### config.mk
export PLATFORM = ihp-sg13g2
export DESIGN_NAME = instr_fetch_unit
export DESIGN_NICKNAME = d
export VERILOG_FILES = /design/src/rtl/instr_fetch_unit.sv
export SDC_FILE = /design/constraint.sdc
export NUM_CORES = 2
export LEC_CHECK = 0
export ABC_AREA = 0
export BUFFER_PORTS_ARGS = -buffer_cell sg13g2_buf_2
export CAP_MARGIN = 40
export CORE_ASPECT_RATIO = 0.5
export CORE_UTILIZATION = 35
export CTS_BUF_LIST = sg13g2_buf_4
export DETAILED_ROUTE_END_ITERATION = 10
export GPL_TIMING_DRIVEN = 0
export PLACE_DENSITY = 0.52
export SLEW_MARGIN = 20
export SYNTH_ARGS = -nofsm -noshare
export SYNTH_HDL_FRONTEND = slang
export SYNTH_SLANG_ARGS = --single-unit
### constraint.sdc
create_clock -name clk -period 3 [get_ports clk]
set_clock_uncertainty 0.1 [all_clocks]
set_input_delay 0.75 -clock clk [delete_from_list [all_inputs] [get_ports clk]]
set_output_delay 0.75 -clock clk [all_outputs]
set_load 0.01 [all_outputs]
### src/rtl/instr_fetch_unit.sv
// Instruction fetch unit: writable instruction memory and jump-label table, PC, pre-decode,
// and a registered valid/ready output stage with branch redirect and HALT handling.
module instr_fetch_unit #(
  parameter int unsigned IMEM_DEPTH = 256,
  parameter int unsigned PC_W       = 16,
  parameter int unsigned RESET_PC   = 0
) (
  input  logic            clk,
  input  logic            rst_n,
  input  logic            start,
  input  logic [PC_W-1:0] start_pc,
  input  logic            prog_we,
  input  logic [PC_W-1:0] prog_addr,
  input  logic [7:0]      prog_data,
  input  logic            lbl_we,
  input  logic [3:0]      lbl_idx,
  input  logic [PC_W-1:0] lbl_data,
  input  logic            redirect,
  input  logic [PC_W-1:0] redirect_pc,
  input  logic            out_ready,
  output logic            out_valid,
  output logic [PC_W-1:0] pc_out,
  output logic [1:0]      format,
  output logic [3:0]      opcode,
  output logic [2:0]      reg1_i,
  output logic [2:0]      reg2_i,
  output logic [2:0]      reg_o,
  output logic [2:0]      imm,
  output logic            imm_flag,
  output logic [PC_W-1:0] jmp_loc,
  output logic            halted,
  output logic            fault
);

  localparam int unsigned AddrW = (IMEM_DEPTH > 1) ? $clog2(IMEM_DEPTH) : 1;
  localparam logic [PC_W:0] DepthExt = (PC_W + 1)'(IMEM_DEPTH);
  localparam logic [PC_W-1:0] ResetPc = PC_W'(RESET_PC);

  localparam logic [1:0] FmtC = 2'b00;
  localparam logic [1:0] FmtI = 2'b01;
  localparam logic [1:0] FmtM = 2'b10;
  localparam logic [1:0] FmtX = 2'b11;
  localparam logic [3:0] OpHalt = 4'hE;

  typedef enum logic [1:0] {StIdle, StFetch, StHalted} state_e;

  logic [7:0]      imem    [IMEM_DEPTH];
  logic [PC_W-1:0] lbl_mem [16];

  state_e          state_q, state_d;
  logic [PC_W-1:0] pc_q, pc_d;
  logic            valid_q, valid_d;
  logic [PC_W-1:0] pc_out_q, pc_out_d;
  logic            halted_q, halted_d;
  logic            fault_q, fault_d;
  logic            load_dec;

  logic [1:0]      format_q;
  logic [3:0]      opcode_q;
  logic [2:0]      reg1_q, reg2_q, rego_q, imm_q;
  logic            imm_flag_q;
  logic [PC_W-1:0] jmp_q;

  logic            fetch_in_range;
  logic [7:0]      fetch_instr;
  logic [1:0]      dec_format;
  logic [3:0]      dec_opcode;
  logic [2:0]      dec_reg1, dec_reg2, dec_rego;
  logic [PC_W-1:0] dec_jmp;

  logic wr_ok;
  assign wr_ok = (state_q != StFetch);

  // Storage is deliberately outside reset so programs survive a reset.
  always_ff @(posedge clk) begin
    if (prog_we && wr_ok && ({1'b0, prog_addr} < DepthExt)) begin
      imem[prog_addr[AddrW-1:0]] <= prog_data;
    end
    if (lbl_we && wr_ok) begin
      lbl_mem[lbl_idx] <= lbl_data;
    end
  end

  // Out-of-range fetches read as HALT so the core stops cleanly.
  assign fetch_in_range = ({1'b0, pc_q} < DepthExt);
  assign fetch_instr    = fetch_in_range ? imem[pc_q[AddrW-1:0]] : 8'hE0;
  assign dec_opcode     = fetch_instr[7:4];

  always_comb begin
    dec_format = FmtM;
    dec_reg1   = '0;
    dec_reg2   = '0;
    dec_rego   = '0;
    dec_jmp    = '0;
    case (dec_opcode)
      4'h2, 4'h4: dec_format = FmtC;
      4'h9, 4'hD: dec_format = FmtI;
      4'hE:       dec_format = FmtX;
      default:    dec_format = FmtM;
    endcase
    case (dec_format)
      FmtC: begin
        dec_rego = fetch_instr[0] ? 3'd3 : 3'd2;
        dec_jmp  = lbl_mem[fetch_instr[3:0]];
      end
      FmtI: begin
        dec_reg1 = fetch_instr[3:1];
        dec_reg2 = fetch_instr[3:1] + 3'd1;
        dec_rego = fetch_instr[3:1];
      end
      FmtM: begin
        if (dec_opcode == 4'h5) begin
          dec_reg1 = {1'b1, fetch_instr[1:0]};
          dec_rego = {1'b0, fetch_instr[3:2]};
        end else begin
          dec_reg1 = {1'b0, fetch_instr[3:2]};
          dec_reg2 = {1'b0, fetch_instr[3:2]} + 3'd1;
          dec_rego = {1'b1, fetch_instr[1:0]};
        end
        dec_jmp = lbl_mem[{2'b11, fetch_instr[1:0]}];
      end
      default: ;
    endcase
  end

  always_comb begin
    state_d  = state_q;
    pc_d     = pc_q;
    valid_d  = valid_q;
    pc_out_d = pc_out_q;
    halted_d = halted_q;
    fault_d  = fault_q;
    load_dec = 1'b0;
    case (state_q)
      StIdle: begin
        if (start) begin
          state_d = StFetch;
          pc_d    = start_pc;
        end
      end
      StFetch: begin
        if (redirect) begin
          pc_d    = redirect_pc;
          valid_d = 1'b0;
        end else if (valid_q && (opcode_q == OpHalt)) begin
          // HALT on display: no further fetch; retire only when accepted.
          if (out_ready) begin
            valid_d  = 1'b0;
            halted_d = 1'b1;
            state_d  = StHalted;
          end
        end else if (!valid_q || out_ready) begin
          load_dec = 1'b1;
          valid_d  = 1'b1;
          pc_out_d = pc_q;
          if (!fetch_in_range) begin
            fault_d = 1'b1;
          end
          if (dec_opcode != OpHalt) begin
            pc_d = pc_q + PC_W'(1);
          end
        end
      end
      StHalted: begin
        if (start) begin
          state_d  = StFetch;
          pc_d     = start_pc;
          halted_d = 1'b0;
          fault_d  = 1'b0;
        end
      end
      default: state_d = StIdle;
    endcase
  end

  always_ff @(posedge clk) begin
    if (!rst_n) begin
      state_q    <= StIdle;
      pc_q       <= ResetPc;
      valid_q    <= 1'b0;
      pc_out_q   <= '0;
      halted_q   <= 1'b0;
      fault_q    <= 1'b0;
      format_q   <= '0;
      opcode_q   <= '0;
      reg1_q     <= '0;
      reg2_q     <= '0;
      rego_q     <= '0;
      imm_q      <= '0;
      imm_flag_q <= 1'b0;
      jmp_q      <= '0;
    end else begin
      state_q  <= state_d;
      pc_q     <= pc_d;
      valid_q  <= valid_d;
      pc_out_q <= pc_out_d;
      halted_q <= halted_d;
      fault_q  <= fault_d;
      if (load_dec) begin
        format_q   <= dec_format;
        opcode_q   <= dec_opcode;
        reg1_q     <= dec_reg1;
        reg2_q     <= dec_reg2;
        rego_q     <= dec_rego;
        imm_q      <= fetch_instr[3:1];
        imm_flag_q <= fetch_instr[0];
        jmp_q      <= dec_jmp;
      end
    end
  end

  assign out_valid = valid_q;
  assign pc_out    = pc_out_q;
  assign format    = format_q;
  assign opcode    = opcode_q;
  assign reg1_i    = reg1_q;
  assign reg2_i    = reg2_q;
  assign reg_o     = rego_q;
  assign imm       = imm_q;
  assign imm_flag  = imm_flag_q;
  assign jmp_loc   = jmp_q;
  assign halted    = halted_q;
  assign fault     = fault_q;

endmodule

# ---- Word-level counts from Yosys, hierarchy flattened
# Memory sizes are Yosys's and may differ from the RTL's. A register that Yosys moved wholly into a read port is not among the register bits.
# Index checks and enable logic that the tools add are counted.
dict set report totals {
  input_bits 83
  ramBits 2304
  output_inout_bits 54
  reg_bits 72
  memories 2
}
dict set report classes {
  reduce_logical 20
  mux 45
  n_bitwise 2
  add_sub_neg 3
  order_cmp 2
  n_eq_ne 25
}
# name words width rd rd_ports_with_merged_regs write_ports line
set mem_list {}
lappend mem_list {imem 256 8 1 1 1 47} ;# logic [7:0] imem [IMEM_DEPTH];
lappend mem_list {lbl_mem 16 16 2 0 1 48} ;# logic [PC_W-1:0] lbl_mem [16];
# op n
set op_table {}
lappend op_table {{$mux 16} 5}
lappend op_table {{$pmux 16 s2} 2}
lappend op_table {{$lt 16x9->1 const B} 2}
lappend op_table {{$mux 8} 3}
lappend op_table {{$mux 1} 21}
lappend op_table {{$add 16x1->16 const B} 1}
lappend op_table {{$eq 4x4->1 const B} 4}
lappend op_table {{$ne 2x2->1 const B} 7}
lappend op_table {{$ne 3x3->1 const B} 4}
lappend op_table {{$pmux 3 s2} 2}
lappend op_table {{$reduce_and 5->1} 2}
lappend op_table {{$mux 3} 3}
lappend op_table {{$pmux 3 s3} 1}
lappend op_table {{$eq 4x3->1 const B} 2}
lappend op_table {{$mux 2} 4}
lappend op_table {{$reduce_and 4->1} 2}
lappend op_table {{$pmux 2 s3} 1}
lappend op_table {{$reduce_and 6->1} 1}
lappend op_table {{$reduce_or 2->1} 3}
lappend op_table {{$eq 2x1->1 const B} 2}
lappend op_table {{$eq 2x2->1 const B} 2}
lappend op_table {{$eq 4x2->1 const B} 1}
lappend op_table {{$logic_and 1x1->1} 4}
lappend op_table {{$logic_not 2->1} 2}
lappend op_table {{12 further kinds} 16}

# ---- Depth between registers and ports, before layout
dict set report logic_depth {
  ltp_word 10
  depth_mapped 21
  ltp_nobuf 12
}

# ---- Least setup slack after synthesis
# No wires, ideal clock.
dict set report synth_timing {
  path_kind {input port to flip-flop}
  start {input port prog_addr[9]}
  end {memory imem[113][0]}
  n_path_buf 4
  setup_ps 122
  cell_stages 11
  setup_slack_ps 682
  arrival_ps 2096
  required_time_ps 2778
  cell_sequence {nor4_1 -> nand3_1 -> nor4_2 -> nand3_1 -> buf_1 -> or2_1 -> buf_1 -> buf_2 -> nor2_1 -> buf_1 -> mux2_1}
}
dict set report synth_between {
  elab_chain_cells 4
}
# item line
set synth_rtl {}
lappend synth_rtl {{start, declared} 13} ;# input logic [PC_W-1:0] prog_addr,
lappend synth_rtl {{$lt 16x9->1} 76} ;# if (prog_we && wr_ok && ({1'b0, prog_addr} < DepthExt)) begin
lappend synth_rtl {{$logic_and 1x1->1} 76}
lappend synth_rtl {{$mux 1} 76}
lappend synth_rtl {{$mux 1 (implied by the code)} 77} ;# imem[prog_addr[AddrW-1:0]] <= prog_data;
lappend synth_rtl {{end, declared} 47}
# Every way passes these cells.

==> results_dict.tcl <==
set metrics [dict create \
    drv_fanout 3 \
    p_leak_nw 22900 \
    synth_area_sq_um 210000 \
    r2r_setup_slack_ns -1.36 \
    clkTransAtPathRegs_ns 0.06 \
    stdcell_area_sq_um 256000 \
    row_count 144 \
    initial_core_util 0.352 \
    crit_required_ns 3.56 \
    hold_path.class "primary input to flip-flop" \
    place.gp.congestion 0.600 \
    yosys_warnings 1 \
    nNetsFinal 12500 \
    vias_per_cell 6.69 \
    synth_cells 8404 \
    grt-ovfl-total 0 \
    setup_viol 59 \
    htree_levels 6 \
    finalNonFillerCells 12700 \
    slew_headroom 0.561 \
    synth.distinct_cells 42 \
    placed_area_sq_um 235000 \
    hold_viol_final 0 \
    grt_pass1_wl_microns 1050000 \
    worstPathCellList "buf_16 -> buf_16 -> buf_16 -> buf_4 -> buf_8 -> buf_2 -> mux4_1 -> mux2_2 -> o21ai_1 -> nand4_1 -> nand4_1 -> buf_2 -> buf_1 -> nand2_2 -> or2_1 -> nor3_2 -> buf_8 -> buf_16 -> nand2_2 -> buf_8 -> buf_16 -> o21ai_1 -> or3_1" \
    power_density_nw_per_um2 280 \
    finalCritPeriodShare 1.45 \
    fmax_mhz 229 \
    synth-seq-area-share 0.557 \
    post-dp-hpwl_microns 679000 \
    ys_dominant_reg_cell "dfrbpq_1" \
    port_buffers 98 \
    rsz0062_at_grt "true" \
    r2r_end "jmp_loc[12]" \
    die-area_sq_um 658000 \
    slowest_stage "nand4_1" \
    tritoncts "built" \
    first_global_vias 83100 \
    max-vdd-ir-drop_uv 10100 \
    routed_wl_microns 844000 \
    antenna_found_initial 47 \
    cp_max_fo 8 \
    ys_ff_latch 2384 \
    cts_root_buffer "buf_4" \
    cts_buffers 478 \
    cp_slowest_stage_delay_ns 0.53 \
    final_cell_mix "2,592 x mux2_1, 2,384 x tiehi, 2,380 x dfrbpq_1" \
    via_count 84800 \
    drc_errors 0 \
    final_max_slew_viol_count 0 \
    crit_path_start_kind "flip-flop" \
    postRouteAntennaNets 0 \
    path_class "flip-flop to flip-flop" \
    dr.pass1.iters 5 \
    final_common_cell "mux2_1" \
    clk_path_buf_depth 4 \
    drive_above_1_share 0.139 \
    hp-start "start_pc[6]" \
    drtIter0Drc 8701 \
    grt_usage 0.159 \
    fp.dieH_microns 582 \
    grt_max_degree 9 \
    fin_ws_ns -1.36 \
    final_util 0.430 \
    io_pins 137 \
    num_tap_cells 0 \
    clock_latency_ns 0.83 \
    core_sq_um 596000 \
    place_inst 11600 \
    fp.dieW_microns 1130 \
    area_delta_synth_final_pct 22.2 \
    tightestPinTransition_ns 1.10 \
    cts_sinks 2384 \
    worstPathArrival_ns 4.92 \
    reg2reg_depth 23 \
    wire_per_inst_microns 66.6 \
    syn_area_per_cell_sq_um 25.0 \
    cap_violations 0 \
    crit_top_cell "buf_16" \
    hold_depth 4 \
    finalCriticalPeriod_ns 4.36 \
    worst_setup_path_end_kind "flip-flop" \
    failed_checks "max-fanout violations, negative setup slack" \
    outcome "complete, but fails checks" \
    hold_end "pc_q[6]" \
]
## timing repair
action,4_1_cts,5_1_grt
hold buffers,6,7
setup buffers,216,112
resized for setup,847,158
endpoints found under the setup margin,1929,2059
pin swaps,141,132
endpoints found under the hold margin,7,12
## routing by layer
metal   global-route usage  vias to the layer above  wire [microns]
Metal5              0.0174                        -           29500
Metal4              0.0195                      659           60200
Metal3               0.292                     4382          421000
Metal2               0.306                    41400          334000
Metal1                   -                    38300               -
## stage by stage
step	power, mW	setup slack, ns	hold slack, ns	TNS [ns]
after detailed placement	54.7	-4.80	0.185	-1954.25
after global placement	53.4	-1.93	0.181	-1725.82
after floorplan	49.6	0.682	0.179	0
final	71.7	-1.36	0.183	-69.32
after CTS	70.6	-1.34	0.00539	-448.77
after global routing	72.9	-1.49	0.00644	-76.64
## kinds of logic (layout without fill, tap and decap cells)
family | count (synthesis) | after routing | share of synthesized area
AOI/OAI and AO/OA | 582 | 582 | 0.0289
xor gates and xnor gates | 15 | 15 | 0.00104
buffers and inverters | 1070 | 2942 | 0.0606
muxes | 3012 | 3012 | 0.299
other | 1 | 2407 | 0.0000346
and+or+nand+nor | 1340 | 1340 | 0.0536
DFF | 2384 | 2384 | 0.557
## sequential cells by signal, indices dropped and copies added, names as in the netlist, named ones only
register / flops
state_q: 2
jmp_loc: 16
out_valid: 1
reg_o: 3
reg1_i: 3
reg2_i: 3
pc_q: 16
halted: 1
opcode: 4
format: 2
pc_out: 16
fault: 1
imem: 2048
imm: 3
imm_flag: 1
lbl_mem: 256
## Yosys cell counts, types with 3 or more instances
master    number  area, sq um
nor3_1        62          562
or3_1          6         76.2
mux2_1      2607        47300
nor2b_2        5         63.5
nand2_2       11          120
or4_1         10          145
nand2_1      367         2660
nor4_2         3         65.3
buf_16        56         2540
a21oi_1      141         1280
a22oi_1      136         1480
a221oi_1      79         1150
and2_1        60          544
and4_1        13          189
a21o_1        30          381
nor4_1        40          435
or2_1         25          227
buf_2        176         1600
nand4_1       38          414
inv_1         40          218
nor2_2        14          152
buf_1        602         4370
nand2b_1     143         1300
o21ai_1      195         1770
xor2_1         7          102
buf_8        128         3020
nor2_1       397         2880
xnor2_1        8          116
mux4_1       403        15400
nor3_2         3         49.0
nand3b_1      10          127
and3_1         6         76.2
nand3_1       78          708
buf_4         65          943
dfrbpq_1    2384       117000
nor2b_1       47          426
## worst max-delay path by stage
| stage | slack (ns) | startpoint | to | depth (start not counted) |
|---|---|---|---|---|
| after floorplan | 0.68 | prog_addr[9] | imem[113][0] | 11 |
| after global placement | -1.93 | flip-flop | jmp_loc[9] | 19 |
| after detailed placement | -4.80 | flip-flop | jmp_loc[9] | 28 |
| after CTS | -1.34 | flip-flop | flip-flop | 28 |
| after global routing | -1.49 | flip-flop | flip-flop | 28 |
| final | -1.36 | flip-flop | jmp_loc[12] | 23 |
## critical path, delay by kind of cell (launching register included)
| kind | cells | cell delay, ns |
|---|---|---|
| buffers and inverters | 12 | 1.41 |
| AOI/OAI and AO/OA | 2 | 0.58 |
| and+or+nand+nor | 7 | 1.40 |
| muxes | 2 | 0.51 |
| DFF | 1 | 0.21 |
## power by group
| group | internal [mW] | switching, mW |
|---|---|---|
| Combinational | 5.14 | 6.70 |
| Clock | 6.67 | 8.96 |
| Sequential | 43.9 | 0.295 |
## layout make-up
class / count / area, sq um
fill: 34300 / 339000
sequential: 2384 / 117000
multi-input combinational: 4949 / 80800
timing repair buffer: 1112 / 17700
tie: 2384 / 17300
buffer: 1015 / 14100
clock buffer: 521 / 7560
clock inverter: 251 / 1490
inverter: 43 / 250
antenna: 23 / 125
Note: power is estimated with default switching activity, not from simulation.
